File: config.mk
export PLATFORM = asap7
export DESIGN_NAME = out_port_alloc
export DESIGN_NICKNAME = d
export VERILOG_FILES = /design/src/rtl/noc_pkg.sv /design/src/rtl/rr_picker.sv /design/src/rtl/out_port_alloc.sv
export SDC_FILE = /design/constraint.sdc
export NUM_CORES = 1
export LEC_CHECK = 0
export BUFFER_PORTS_ARGS = -buffer_cell BUFx2_ASAP7_75t_R
export CAP_MARGIN = 15
export CORE_MARGIN = 1
export CORE_UTILIZATION = 38
export CORNER = BC
export DETAILED_ROUTE_END_ITERATION = 10
export GPL_TIMING_DRIVEN = 0
export PLACE_DENSITY = 0.68
export SLEW_MARGIN = 40
export SYNTH_ARGS = -nofsm -noshare
export SYNTH_HDL_FRONTEND = slang
export SYNTH_SLANG_ARGS = --single-unit
File: constraint.sdc
# times in ps, capacitances in fF
create_clock -name clk -period 520 [get_ports clk]
set_input_delay 78 -clock clk [delete_from_list [all_inputs] [get_ports clk]]
set_output_delay 78 -clock clk [all_outputs]
set_load 10 [all_outputs]
File: src/rtl/noc_pkg.sv
// Shared definitions for the 5-port NoC router.
// Contents:
//   N_PORTS       - number of router ports (N, S, E, W, L)
//   port_e        - port index encoding, N=0 .. L=4
//   alloc_state_e - output-port allocator FSM states
package noc_pkg;

  localparam int N_PORTS = 5;

  typedef enum logic [2:0] {
    NORTH = 3'd0,
    SOUTH = 3'd1,
    EAST  = 3'd2,
    WEST  = 3'd3,
    LOCAL = 3'd4
  } port_e;

  typedef enum logic {
    IDLE   = 1'b0,
    LOCKED = 1'b1
  } alloc_state_e;

endpackage

File: src/rtl/rr_picker.sv
// Combinational round-robin picker.
// Finds the first set bit of req_i, starting at index ptr_i and wrapping
// modulo N_PORTS. Shared by the output-port allocator and the input-side
// virtual-channel allocator.
// Ports:
//   req_i     - request vector, one bit per port
//   ptr_i     - highest-priority index (must be < N_PORTS)
//   any_o     - at least one request is set
//   sel_idx_o - index of the selected requester (0 when any_o is low)
module rr_picker #(
  parameter int N_PORTS = 5,
  parameter int PTR_W   = 3
) (
  input  logic [N_PORTS-1:0] req_i,
  input  logic [PTR_W-1:0]   ptr_i,
  output logic               any_o,
  output logic [PTR_W-1:0]   sel_idx_o
);

  logic [PTR_W-1:0] idx;

  always_comb begin
    any_o     = 1'b0;
    sel_idx_o = '0;
    idx       = '0;
    for (int k = 0; k < N_PORTS; k++) begin
      // Candidate index = (ptr + k) mod N_PORTS without a divider.
      if (int'(ptr_i) + k >= N_PORTS) begin
        idx = PTR_W'(int'(ptr_i) + k - N_PORTS);
      end else begin
        idx = PTR_W'(int'(ptr_i) + k);
      end
      if (!any_o && req_i[idx]) begin
        any_o     = 1'b1;
        sel_idx_o = idx;
      end
    end
  end

endmodule

File: src/rtl/out_port_alloc.sv
// Per-output-port wormhole allocator for the 5-port NoC router.
// One output is shared among the N, S, E, W and L inputs. A round-robin
// winner is locked onto the output until its tail flit is forwarded; each
// forwarded flit is gated on downstream credit and returns a decrement
// pulse to the flow-control credit counter.
// Ports:
//   clk, rst    - clock and synchronous active-high reset
//   req_i       - per-input head-flit request for this output
//   valid_i     - per-input flit valid for this output
//   tail_i      - per-input tail marker, qualified by valid_i
//   credit_en_i - downstream has at least one free slot
//   grant_o     - registered one-hot grant, zero when idle
//   xfer_o      - a flit crosses the output this cycle
//   decr_o      - credit decrement pulse, same as xfer_o
//   busy_o      - registered, high while a packet holds the output
module out_port_alloc #(
  parameter int N_PORTS = 5,
  parameter int PTR_W   = 3
) (
  input  logic               clk,
  input  logic               rst,
  input  logic [N_PORTS-1:0] req_i,
  input  logic [N_PORTS-1:0] valid_i,
  input  logic [N_PORTS-1:0] tail_i,
  input  logic               credit_en_i,
  output logic [N_PORTS-1:0] grant_o,
  output logic               xfer_o,
  output logic               decr_o,
  output logic               busy_o
);

  import noc_pkg::alloc_state_e;
  import noc_pkg::IDLE;
  import noc_pkg::LOCKED;

  alloc_state_e state_q;
  alloc_state_e state_d;

  logic [PTR_W-1:0]   owner_q;
  logic [PTR_W-1:0]   rr_ptr_q;
  logic [N_PORTS-1:0] grant_q;

  logic               pick_any;
  logic [PTR_W-1:0]   pick_idx;

  logic               take;      // IDLE -> LOCKED this cycle
  logic               release_c; // tail forwarded, LOCKED -> IDLE
  logic               xfer;

  rr_picker #(
    .N_PORTS (N_PORTS),
    .PTR_W   (PTR_W)
  ) u_rr_picker (
    .req_i     (req_i),
    .ptr_i     (rr_ptr_q),
    .any_o     (pick_any),
    .sel_idx_o (pick_idx)
  );

  // State register
  always_ff @(posedge clk) begin
    if (rst) begin
      state_q <= IDLE;
    end else begin
      state_q <= state_d;
    end
  end

  // Next-state logic
  always_comb begin
    state_d = state_q;
    case (state_q)
      IDLE:    if (take)      state_d = LOCKED;
      LOCKED:  if (release_c) state_d = IDLE;
      default: state_d = IDLE;
    endcase
  end

  // Output / event logic. Requests are looked at only while idle; once
  // locked, only the owner's valid/tail matter. Reset forces xfer low so
  // the credit counter never sees a pulse for an abandoned packet.
  always_comb begin
    take      = 1'b0;
    xfer      = 1'b0;
    release_c = 1'b0;
    if (!rst) begin
      if (state_q == IDLE) begin
        take = pick_any & credit_en_i;
      end else begin
        xfer      = valid_i[owner_q] & credit_en_i;
        release_c = xfer & tail_i[owner_q];
      end
    end
  end

  // Owner, pointer and grant registers. The pointer moves only on release,
  // so a long packet does not cost the next requester its turn.
  always_ff @(posedge clk) begin
    if (rst) begin
      owner_q  <= '0;
      rr_ptr_q <= '0;
      grant_q  <= '0;
    end else if (take) begin
      owner_q <= pick_idx;
      grant_q <= {{(N_PORTS-1){1'b0}}, 1'b1} << pick_idx;
    end else if (release_c) begin
      grant_q  <= '0;
      rr_ptr_q <= (owner_q == PTR_W'(N_PORTS-1)) ? '0 : owner_q + 1'b1;
    end
  end

  assign grant_o = grant_q;
  assign xfer_o  = xfer;
  assign decr_o  = xfer;
  assign busy_o  = (state_q == LOCKED);

endmodule

### Word-level counts from Yosys, hierarchy flattened

Index checks and enable logic that the tools add are counted.

* bits in registers: 12

* $add $sub $neg: 10
* magnitude comparators: 11
* eq/ne operators: 1
* shift operators: 1
* mux-type cells: 41
* bitwise logic cells: 5
* reduce and logical (&&, ||, !) cells: 10

Operators by type and width (number)
* 3-bit two-way mux: 11
* 3-bit by 4-bit less-than comparator with 1-bit output, second input constant: 6
* 1-bit binary-select mux with 3-bit select: 7
* 1-bit two-way mux: 20
* 4-bit by 3-bit >= comparator with 1-bit output, second input constant: 4
* 3-bit subtractor, second input constant: 5
* 5-bit two-way mux: 2
* 3-bit by 2-bit adder with 4-bit output, second input constant: 2
* 1-bit by 3-bit << shifter with 5-bit output, first input constant: 1
* 3-bit by 1-bit adder with 4-bit output, second input constant: 1
* 3-bit by 3-bit adder with 4-bit output, second input constant: 1
* 1-bit logical AND: 4
* 1-bit zero test: 4
* 3-bit by 1-bit adder with 3-bit output, second input constant: 1
* 1-bit AND: 3
* 3-bit == test, second input constant: 1
* 3-bit >= comparator, second input constant: 1
* 1-bit NOT: 2
* 1-bit one-hot mux with 2 select lines: 1
* 2-bit AND reduction: 1
* 2-bit nonzero test: 1

### Depth between registers and ports, before layout

Gate-level depths: netlist of run 1.

* word-level depth: 22
* mapped depth: 11
* mapped depth without buffers: 9

### By module

Synthesis of run 1 repeated with hierarchy kept, for this count alone.

* cell total of the unflattened synthesis: 191
* area total of the unflattened synthesis: 22.293 µm²

By module, submodules not included
* rr_picker: times used 1, cells an instance 108, area each 12.160 µm², seq. area each 0.000 µm²
* out_port_alloc: times used 1, cells an instance 83, area each 10.133 µm², seq. area each 3.499 µm²

### Worst setup path before layout of run 1

OpenSTA, ideal clock, no wires.

* path kind: input to output
* start: in valid_i[1]
* end: out xfer_o
* data arrival time: 233.0 ps
* data required time: 442.0 ps
* setup slack: 209.0 ps
* cell stages on the path: 6
* cell sequence: NAND2x1 OA211x2 OA33x2 OR4x1 INVx1 BUFx2

* word-level cells in the longest chain between the ends: 5

RTL lines
* start: declaration: line out_port_alloc.sv:23 `input logic [N_PORTS-1:0] valid_i,`
* 1-bit binary-select mux with 3-bit select: line out_port_alloc.sv:90 `xfer = valid_i[owner_q] & credit_en_i;`
* 1-bit two-way mux (implied by the code): line out_port_alloc.sv:90
* 1-bit AND: line out_port_alloc.sv:90
* 1-bit two-way mux: line out_port_alloc.sv:87 `if (state_q == IDLE) begin`
* 1-bit two-way mux: line out_port_alloc.sv:86 `if (!rst) begin`
* end: declaration: line out_port_alloc.sv:27 `output logic xfer_o,`

No other way between the ends. The select of a mux whose other input is x is not followed.

### Final worst setup path of run 1

* start: reg owner_q[0]
* end: out xfer_o

* word-level cells in the longest chain between the ends: 5

RTL lines
* start: declaration: line out_port_alloc.sv:39 `logic [PTR_W-1:0] owner_q;`
* start signal: assignment: line out_port_alloc.sv:104 `owner_q <= pick_idx;`
* 1-bit binary-select mux with 3-bit select: line out_port_alloc.sv:90
* 1-bit two-way mux (implied by the code): line out_port_alloc.sv:90
* 1-bit AND: line out_port_alloc.sv:90
* 1-bit two-way mux: line out_port_alloc.sv:87
* 1-bit two-way mux: line out_port_alloc.sv:86

No other way between the ends. The select of a mux whose other input is x is not followed.

==> qor.yml, run 1 <==
pwr:
  seqPwrFrac_pct: 35.0
  power.switching_w: 0.0000412
  pwr-share-comb_pct: 43.7
  total_power_w: 0.000115
  clkPwrFrac_pct: 21.3
  p_sw_share_pct: 35.9
  power.internal_w: 0.0000733
  power_density_nw_per_um2: 4830
  p_leak_nw: 16.1
  ir_drop_mv: 0.978
worst_setup_path:
  worstSetupStartpoint: "owner_q[0]"
  critPathKind: "flip-flop to output port"
  cp_data_arrival_time_ps: 241
  start_kind: "flip-flop"
  cp_max_fo: 8
  required_ps: 442
  r2r_cells: 10
  r2r-start: "rr_ptr_q[2]"
  crit_path_end: "xfer_o"
  reg2reg_slack_ps: 233
  end_kind: "output port"
  r2r_end: "grant_o[2]"
routing:
  vias_per_cell: 6.70
  wl_m2_um: 168
  wl_m3_um: 188
  totalWireLength_um: 407
  drtIter0Drc: 50
  drc: 0
  vias: 1761
  route.detailed.wl_per_inst_um: 1.55
  firstDrtPassIters: 4
  ant_nets: 0
  route.m4.wl_um: 32
  top_layer: "M5"
timing:
  finalCritPeriodShare_pct: 61.4
  max_freq_mhz: 3130
  skew_ps: 1.52
  setup-violations-final: 0
  relSlewSlack_pct: 85.0
  fin_ws_ps: 201
  hold_violations: 0
  slew_viol_final: 0
  tightestPinTransition_ps: 47.8
  rsz0062_at_grt: "false"
  finalSetupTns_ps: 0
  period_minus_slack_ps: 319
yosys:
  syn_inst: 183
  synth_flop_cell: "DFFHQNx1"
  syn-num-nets: 201
  yosysSeqAreaShare_pct: 17.4
  postSynthAreaPerCell_um2: 0.110
  synth_top_area_share_pct: 17.4
  synth_cell_types: 36
  synth_area_um2: 20.1
  synth-seq-cells: 12
  synth.largest_area_cell: "DFFHQNx1"
  synth-async-reset-ratio_pct: 0
  ys_warn_count: 1
  synth_area_leaders: "DFFHQNx1, OA211x2, AND3x1"
placement:
  place_congestion: 0.516
  hpwl_um: 333
  portBuffers: 24
  dp_slack_ps: 192
cells_and_area:
  finish.utilization_pct: 46.7
  layout-drive-gt1-share_pct: 46.0
  syn_to_final_growth_pct: 17.9
  num_antenna_cells: 0
  fill_cells: 306
  nets: 230
  multi_input_area_um2: 14.5
  final_common_cell: "BUFx2"
  seqCellArea_um2: 3.50
  final_cell_mix: "BUFx2, INVx1, AND3x1"
flow_run:
  max-cap-violations: 0
clocking:
  cts_resized: 0
  h-tree-depth: 1
  post-cts-setup-buffers: 0
  cts_sinks: 12
  cts_buffers: 3
  cts_root_buffer: "BUFx2"
  hold_buffers: 0
  clock_path_buffers: 2
  cts_tree: "built"
  clk_latency_ps: 30
  clk_pin_slew_ps: 17
die:
  row_count: 26
  die_y_um: 9.27
  dieArea_um2: 86.0
  core_um2: 50.8
  initial_core_util_pct: 39.6
  dieWidth_um: 9.27
  io_pins: 26
run_status:
  status: "completed"
global_routing:
  grt_pass1_vias: 1576
  track_usage_pct: 6.00
  grt_max_degree: 11
  grt_pass1_wl_um: 682
  overflow: 0
min_path:
  whs_path_depth: 2
  hold_class: "flip-flop to flip-flop"
[layer usage]
layer / GRT usage (%) / up-vias
M1: - / 715
M2: 14.2 / 928
M3: 11.0 / 96
M4: 2.22 / 22
M5: 1.73 / 0
M6: 0 / 0
M7: 0 / -
[metrics by stage]
stage	instance area (um2)	instances	hold slack, ps
2_1_floorplan	20.1	183	45.5
3_3_place_gp	23.4	259	43.5
3_5_place_dp	23.4	259	44.1
4_1_cts	23.7	263	44.3
5_1_grt	23.7	263	45.7
6_report	23.7	263	44.0
[critical path, cell delays in order, from the launching register on]
cell	delay [ps]
DFFHQNx1	37
BUFx2	22
INVx1	15
OA211x2	30
OA33x2	28
OR4x1	29
INVx1	9
BUFx2	13
BUFx2	25
[cells by family after synthesis]
group	Yosys count	share of synthesized area, %
xor gates and xnor gates	4	3.19
and+or+nand+nor	67	31.0
AOI/OAI and AO/OA	61	36.4
buffers and inverters	37	10.7
DFF	12	17.4
adders and majority gates	2	1.31
[final cells by class]
type	count	share of cell area (%)
sequential	12	14.8
timing repair buffer	24	7.38
multi-input combinational	134	61.0
clock buffer	4	1.41
buffer	13	4.49
tap	52	6.40
inverter	24	4.55
[flip-flops by register name (all words and copies together) (netlist names)]
name      cells
grant_o       5
owner_q       3
rr_ptr_q      3
busy_o        1
[synthesized netlist by cell type (2+ instances only)]
cell type	n
INVx1	22
AND3x1	15
DFFHQNx1	12
OA211x2	12
OA21x2	12
AND2x2	11
NAND2x1	11
AO21x1	9
BUFx2	9
OR3x1	7
AOI21x1	6
OR2x2	6
AO32x1	5
AND4x1	4
AOI211x1	4
NOR2x1	4
AO221x1	3
BUFx3	3
OAI21x1	3
OR4x1	3
XNOR2x2	3
INVx2	2
MAJx2	2
NOR3x1	2
OR5x1	2
[worst min path at each step]
stage / startpoint / endpoint / slack, ps
floorplan: owner_q[2] / owner_q[2] / 46
global placement: grant_o[0] / grant_o[0] / 43
detailed placement: grant_o[0] / grant_o[0] / 44
CTS: grant_o[0] / grant_o[0] / 44
global route: grant_o[0] / grant_o[0] / 46
finish: grant_o[0] / grant_o[0] / 44
[power groups by stage]
stage	sequential, W	combinational (W)	clock (W)
2_1_floorplan	0.0000411	0.0000411	0
3_3_place_gp	0.0000413	0.0000500	0
3_5_place_dp	0.0000413	0.0000500	0
4_1_cts	0.0000401	0.0000501	0.0000246
5_1_grt	0.0000401	0.0000521	0.0000255
6_report	0.0000400	0.0000501	0.0000244
(Power assumes the default switching activity.)
==> inputs of run 2 (changes only) <==
--- a/config.mk
+++ b/config.mk
@@ -5,6 +5,7 @@
 export SDC_FILE = /design/constraint.sdc
 export NUM_CORES = 1
 export LEC_CHECK = 0
+export ABC_AREA = 1
 export BUFFER_PORTS_ARGS = -buffer_cell BUFx2_ASAP7_75t_R
 export CAP_MARGIN = 15
 export CORE_MARGIN = 1
@@ -12,7 +13,7 @@
 export CORNER = BC
 export DETAILED_ROUTE_END_ITERATION = 10
 export GPL_TIMING_DRIVEN = 0
-export PLACE_DENSITY = 0.68
+export PLACE_DENSITY = 0.67
 export SLEW_MARGIN = 40
 export SYNTH_ARGS = -nofsm -noshare
 export SYNTH_HDL_FRONTEND = slang
==> constraint.sdc (replaced) <==
# times in ps, capacitances in fF
create_clock -name clk -period 310 [get_ports clk]
set_input_delay 46.5 -clock clk [delete_from_list [all_inputs] [get_ports clk]]
set_output_delay 46.5 -clock clk [all_outputs]
set_load 10 [all_outputs]
==> run 2 against run 1 <==
First-iteration DRC count fell by 82%. Clock power is 70% higher. Clock skew grew 0.35 ps. Wire length up 2.0%. Final cell count grew 12%.
==> qor.yml, run 2 <==
routing:
  top_layer: "M5"
  totalWireLength_um: 415  # +2.0%
  drtIter0Drc: 9  # -82%
  wl_m3_um: 205  # +9.0%
  firstDrtPassIters: 2  # -2
  route.detailed.wl_per_inst_um: 1.41  # -8.8%
  vias: 1748  # -0.74%
  ant_nets: 0  # unchanged
  wl_m2_um: 165  # -1.8%
  route.m4.wl_um: 29  # -9.4%
  drc: 0  # unchanged
  vias_per_cell: 5.95  # -11%
cells_and_area:
  final_cell_mix: "INVx1, BUFx2, NAND2x1, AOI21x1, NOR2x1"
  seqCellArea_um2: 3.50  # unchanged
  multi_input_area_um2: 17.1  # +18%
  nets: 257  # +12%
  layout-drive-gt1-share_pct: 31.5  # -14 points
  largest_reg_flops: 5  # unchanged
  syn_to_final_growth_pct: 15.8
  num_antenna_cells: 0  # unchanged
  final_common_cell: "INVx1"
  fill_cells: 335  # +9.5%
pwr:
  total_power_w: 0.000185  # +62%
  power.switching_w: 0.0000734  # +78%
  clkPwrFrac_pct: 22.4  # +1.1 points
  seqPwrFrac_pct: 35.1  # about the same
  p_sw_share_pct: 39.6  # +3.6 points
  p_leak_nw: 17.8  # +11%
  pwr-share-comb_pct: 42.5  # -1.2 points
  power.internal_w: 0.000112  # +53%
  power_density_nw_per_um2: 6800  # +41%
  ir_drop_mv: 1.43  # +46%
yosys:
  synthMostInstantiatedCell: "INVx1"
  syn_inst: 210  # +15%
  synthTopCellsByCount: "INVx1, NAND2x1, AOI21x1, NOR2x1, OAI21x1"
  synth-seq-cells: 12  # unchanged
  synth_area_um2: 23.6  # +17%
  synth_flop_cell: "DFFHQNx1"
  synth-async-reset-ratio_pct: 0  # unchanged
  syn-num-nets: 228  # +13%
  yosysSeqAreaShare_pct: 14.8  # -2.6 points
  synth_area_leaders: "DFFHQNx1, NAND2x1, AOI21x1"
  synth.largest_area_cell: "DFFHQNx1"
  synth_cell_types: 32  # -11%
  synth_top_area_share_pct: 14.8  # -2.6 points
  ys_warn_count: 1  # unchanged
  postSynthAreaPerCell_um2: 0.112  # +2.2%
worst_setup_path:
  worstSetupStartpoint: "rr_ptr_q[2]"
  required_ps: 330  # -112 ps
  crit_path_end: "grant_o[1]"
  start_kind: "flip-flop"
  r2r_cells: 14  # +4
  cp_num_buf_inv: 2  # -3
  r2r-start: "rr_ptr_q[2]"
  critPathKind: "flip-flop to flip-flop"
  cp_cell_sequence: "INVx1, NAND2x1, NAND2x1, NAND2x1, NAND2x1, AOI21x1, AOI21x1, NAND3x1, NOR2x2, NAND3x1, NAND2x1, INVx1, NAND2x1, AOI21x1"
  end_kind: "flip-flop"
  cp_data_arrival_time_ps: 312  # +71 ps
  cp.depth: 14  # +6
  max_stage_delay_ps: 49  # +12 ps
  r2r_end: "grant_o[1]"
  slowest_stage: "DFFHQNx1"
  cp_common_cell: "NAND2x1"
  cpLargestDelayFamily: "simple AND/OR/NAND/NOR gates"
  cp_max_fo: 4  # -4
  reg2reg_slack_ps: 18  # -215 ps
die:
  dieWidth_um: 9.88  # +6.5%
  core_um2: 59.2  # +17%
  dieArea_um2: 97.5  # +13%
  io_pins: 26  # unchanged
  initial_core_util_pct: 39.8  # +0.25 points
  row_count: 28  # +7.7%
  die_y_um: 9.88  # +6.5%
placement:
  place_congestion: 0.556  # +7.8%
  hpwl_um: 361  # +8.5%
  dp_slack_ps: 18.3  # -174 ps
  portBuffers: 24  # unchanged
global_routing:
  grt_pass1_wl_um: 714  # +4.7%
  grt_max_degree: 11  # unchanged
  track_usage_pct: 5.61  # -0.39 points
  overflow: 0  # unchanged
  grt_pass1_vias: 1641  # +4.1%
min_path:
  whs_path_depth: 2  # unchanged
  hold_class: "input port to flip-flop"
  min_from: "rst"
clocking:
  cts_buffers: 3  # unchanged
  clock_path_buffers: 2  # unchanged
  hold_buffers: 0  # unchanged
  clk_pin_slew_ps: 18  # about the same
  cts_root_buffer: "BUFx2"
  cts_resized: 0  # unchanged
  post-cts-setup-buffers: 0  # unchanged
  cts_sinks: 12  # unchanged
  cts_tree: "built"
  clk_latency_ps: 31  # about the same
  h-tree-depth: 1  # unchanged
flow_run:
  max-cap-violations: 0  # unchanged
timing:
  finalSetupTns_ps: 0  # unchanged
  tightestPinTransition_ps: 77.0  # +29.1 ps
  max_freq_mhz: 3420
  period_minus_slack_ps: 292
  skew_ps: 1.86  # +0.346 ps
  finalCritPeriodShare_pct: 94.2
  setup-violations-final: 0  # unchanged
  fin_ws_ps: 17.9  # -183 ps
  slew_viol_final: 0  # unchanged
  rsz0062_at_grt: "false"
  hold_violations: 0  # unchanged
  relSlewSlack_pct: 75.9  # -9.1 points
run_status:
  status: "completed"
## run 2: cell count changes after synthesis, sizes merged, moves of 7 or more
cell   before  now
OR3         7    0
NOR2        4   20
BUF        13    6
AND3       16    5
OA211      12    1
AOI21       6   19
OAI21       3   16
NAND2      11   31
NAND3       0   12
INV        24   40
## run 2: area by class of cell
class | instances | share of cell area [%]
clock buffer | 4 | 1.23
inverter | 40 | 7.48
tap | 56 | 5.98
sequential | 12 | 12.8
multi-input combinational | 152 | 62.8
timing repair buffer | 24 | 6.41
buffer | 6 | 3.31
## run 2: through the flow
stage          hold WS [ps]  utilization [%]  cell area (um2)  instances
3_5_place_dp           48.4             45.5             27.0        290
4_1_cts                32.6             46.1             27.3        294
2_1_floorplan          46.7                -             23.6        210
3_3_place_gp           47.9             45.5             27.0        290
5_1_grt                32.1             46.1             27.3        294
6_report               33.2             46.1             27.3        294
## run 2: kinds of logic after synthesis
group | count (synthesis) | share of synthesized area [%]
flip-flops | 12 | 14.8
buffers and inverters | 46 | 12.5
XOR/XNOR | 4 | 2.78
AO/OA/AOI/OAI | 64 | 31.1
AND/OR/NAND/NOR | 84 | 38.8
## run 2: power groups by stage
stage	Combinational (W)	Sequential [W]	Clock, W
global route	0.0000821	0.0000653	0.0000442
floorplan	0.0000658	0.0000671	0
detailed placement	0.0000792	0.0000674	0
global placement	0.0000790	0.0000673	0
finish	0.0000788	0.0000652	0.0000415
CTS	0.0000794	0.0000652	0.0000421
## run 2: worst min-delay path by stage
stage	to	slack, ps
3_3_place_gp	grant_o[0]	48
4_1_cts	grant_o[3]	33
3_5_place_dp	grant_o[0]	48
2_1_floorplan	owner_q[2]	47
5_1_grt	grant_o[3]	32
6_report	grant_o[3]	33
## run 2: routing by layer
metal | vias to the layer above | track usage, %
M5 | 0 | 2.24
M7 | - | 0
M4 | 17 | 1.65
M3 | 75 | 11.0
M1 | 731 | -
M2 | 925 | 12.3
M6 | 0 | 0
==> inputs of run 3 (changes only) <==
--- a/config.mk
+++ b/config.mk
@@ -11,10 +11,13 @@
 export CORE_MARGIN = 1
 export CORE_UTILIZATION = 38
 export CORNER = BC
+export CTS_CLUSTER_DIAMETER = 25
 export DETAILED_ROUTE_END_ITERATION = 10
 export GPL_TIMING_DRIVEN = 0
 export PLACE_DENSITY = 0.67
 export SLEW_MARGIN = 40
 export SYNTH_ARGS = -nofsm -noshare
 export SYNTH_HDL_FRONTEND = slang
+export SYNTH_HIERARCHICAL = 1
+export SYNTH_MINIMUM_KEEP_SIZE = 0
 export SYNTH_SLANG_ARGS = --single-unit
==> run 3 against run 2 <==
Global-route usage fell by 0.15 points. Non-clock buffer count rose by 10. Final cell count is 8.5% higher. Critical path type unchanged. Largest cell class unchanged.
==> qor.yml, run 3 <==
run_status:
  status: "completed"
worst_setup_path:
  start_kind: "flip-flop"
  required_ps: 332  # +2 ps
  end_kind: "flip-flop"
  critPathKind: "flip-flop to flip-flop"
  cp_max_fo: 9  # +5
  cp_data_arrival_time_ps: 318  # +6 ps
flow_run:
  max-cap-violations: 0  # unchanged
pwr:
  p_leak_nw: 19.6  # +10%
  seqPwrFrac_pct: 35.6  # +0.5 points
  clkPwrFrac_pct: 17.3  # -5.1 points
  power.internal_w: 0.000107  # -4.4%
  power_density_nw_per_um2: 6210  # -8.6%
  ir_drop_mv: 2.16  # +51%
  power.switching_w: 0.0000746  # +1.6%
  pwr-share-comb_pct: 47.1  # +4.6 points
  p_sw_share_pct: 41.0  # +1.5 points
clocking:
  clk_latency_ps: 30  # about the same
  cts_sinks: 12  # unchanged
  cts_tree: "built"
  cts_root_buffer: "BUFx2"
  hold_buffers: 0  # unchanged
  h-tree-depth: 1  # unchanged
  clk_pin_slew_ps: 16  # about the same
  clock_path_buffers: 2  # unchanged
  cts_buffers: 3  # unchanged
yosys:
  synth-async-reset-ratio_pct: 0  # unchanged
  synth_area_leaders: "NAND2x1, DFFHQNx1, AOI21x1"
  synth_flop_cell: "DFFHQNx1"
  syn_inst: 225  # +7.1%
  yosysSeqAreaShare_pct: 14.3  # -0.51 points
  synthMostInstantiatedCell: "NAND2x1"
  syn-num-nets: 243  # +6.6%
  synth_top_area_share_pct: 15.4  # +0.57 points
  synthTopCellsByCount: "NAND2x1, INVx1, AOI21x1, OAI21x1, NOR2x1"
  synth_area_um2: 24.4  # +3.5%
  synth_cell_types: 31  # -3.1%
  synth.largest_area_cell: "NAND2x1"
  synth-seq-cells: 12  # unchanged
  postSynthAreaPerCell_um2: 0.108  # -3.4%
  ys_warn_count: 33  # +32
routing:
  drc: 0  # unchanged
  wl_m3_um: 208  # +1.5%
  wl_m2_um: 180  # +9.1%
  totalWireLength_um: 437  # +5.3%
  firstDrtPassIters: 2  # unchanged
  vias: 1846  # +5.6%
  route.m4.wl_um: 42  # +45%
  ant_nets: 0  # unchanged
  vias_per_cell: 5.79  # -2.7%
  route.detailed.wl_per_inst_um: 1.37  # -3.0%
  drtIter0Drc: 14  # +5
timing:
  max_freq_mhz: 3380  # -1.4%
  finalCritPeriodShare_pct: 95.5  # +1.3 points
  period_minus_slack_ps: 296  # +4.09 ps
  slew_viol_final: 0  # unchanged
  setup-violations-final: 0  # unchanged
  skew_ps: 2.13  # +0.273 ps
  relSlewSlack_pct: 83.3  # +7.4 points
  rsz0062_at_grt: "false"
  tightestPinTransition_ps: 53.3  # -23.7 ps
  hold_violations: 0  # unchanged
  fin_ws_ps: 13.8  # -4.09 ps
cells_and_area:
  largest_reg_flops: 5  # unchanged
  final_cell_mix: "NAND2x1, INVx1, BUFx2, AOI21x1, OAI21x1"
  fin_area_um2: 29.2  # +7.2%
  nets: 281  # +9.3%
  num_antenna_cells: 0  # unchanged
  final_common_cell: "NAND2x1"
  syn_to_final_growth_pct: 19.8
  layout-drive-gt1-share_pct: 31.0  # -0.48 points
global_routing:
  grt_pass1_vias: 1669  # +1.7%
  track_usage_pct: 5.46  # -0.15 points
  grt_max_degree: 10  # -1
  grt_pass1_wl_um: 736  # +3.1%
  overflow: 0  # unchanged
min_path:
  hold_class: "input port to flip-flop"
die:
  die_y_um: 10.0  # +1.4%
  dieArea_um2: 100  # +2.8%
  core_um2: 62.2  # +5.0%
  io_pins: 26  # unchanged
  dieWidth_um: 10.0  # +1.4%
  initial_core_util_pct: 39.3  # -0.56 points
  row_count: 29  # +3.6%
placement:
  dp_slack_ps: -11.5  # -29.8 ps
  hpwl_um: 358  # -0.97%
  portBuffers: 22  # -8.3%
  place_area_um2: 27.7  # +2.8%
  place_congestion: 0.518  # -6.8%
-- run 3: changes by cell type in the layout (fill, tap and decap cells not counted), moves of 5 or more --
cell | previous run | this run
NAND2x1 | 28 | 41
BUFx3 | 0 | 10
OAI21x1 | 16 | 21
OR2x2 | 5 | 0
OR4x1 | 0 | 5
-- run 3: worst paths after layout --
path | startpoint | slack [ps] | depth (start not counted) | to
hold reg to reg | busy_o | 40 | 1 | busy_o
setup reg to reg | rr_ptr_q[1] | 14 | 15 | grant_o[4]
setup / recovery | rr_ptr_q[1] | 14 | 15 | grant_o[4]
hold / removal | rst | 22 | 2 | grant_o[2]
-- run 3: critical path, stage by stage, from the launching register on --
cell	delay [ps]
DFFHQNx1	39
INVx1	7
BUFx3	21
INVx3	15
AO21x2	23
NAND2x2	13
INVx1	10
OAI21x1	8
OAI21x1	11
AOI21x1	16
INVx1	18
OR3x1	15
AND4x2	33
INVx2	17
OR4x1	29
AOI21x1	9
-- run 3: what timing repair did --
action                     CTS  global route
setup buffers                1             9
gates resized for setup      0             5
cloned                       0             1
setup endpoints to repair    5             5
pin swaps                    1             6
-- run 3: per-layer routing --
metal,vias to the layer above,global-route usage [%],part of all wire (%)
M1,789,-,-
M2,957,13.9,41
M3,92,10.3,48
M4,8,1.39,9.6
M5,0,0.723,1.4
M6,0,0,0
M7,-,0,0
-- run 3: power groups by stage --
stage	Sequential [W]	Clock [W]	Combinational (W)
2_1_floorplan	0.0000666	0	0.0000692
3_3_place_gp	0.0000668	0	0.0000810
3_5_place_dp	0.0000668	0	0.0000814
4_1_cts	0.0000648	0.0000315	0.0000825
5_1_grt	0.0000649	0.0000329	0.0000893
6_report	0.0000647	0.0000315	0.0000855
-- run 3: area by class of cell --
cell class	count	area, um2
fillers	338	32.9
multi-input cells	162	18.2
flip-flops and latches	12	3.50
repair buffers	32	2.54
inverters	44	2.20
well taps	58	1.69
plain buffers	8	0.889
clock buffers	3	0.219
-- run 3: per-stage QoR --
step	cells	utilization [%]	total power, W	hold WS, ps	TNS, ps
finish	319	47.1	0.000182	22.4	0
global route	319	47.1	0.000187	22.5	0
CTS	309	45.2	0.000179	22.9	0
detailed placement	305	44.6	0.000148	35.5	-55.2
global placement	305	44.6	0.000148	35.5	-58.8
floorplan	225	-	0.000136	34.0	0
-- run 3: kinds of logic (layout without fill, tap and decap cells) --
kind of cell / Yosys count / in the layout / share of synthesized area [%]
xor+xnor: 4 / 5 / 2.63
compound gates: 58 / 58 / 27.4
flops: 12 / 12 / 14.3
buf+inv: 52 / 87 / 12.5
simple gates: 99 / 99 / 43.1
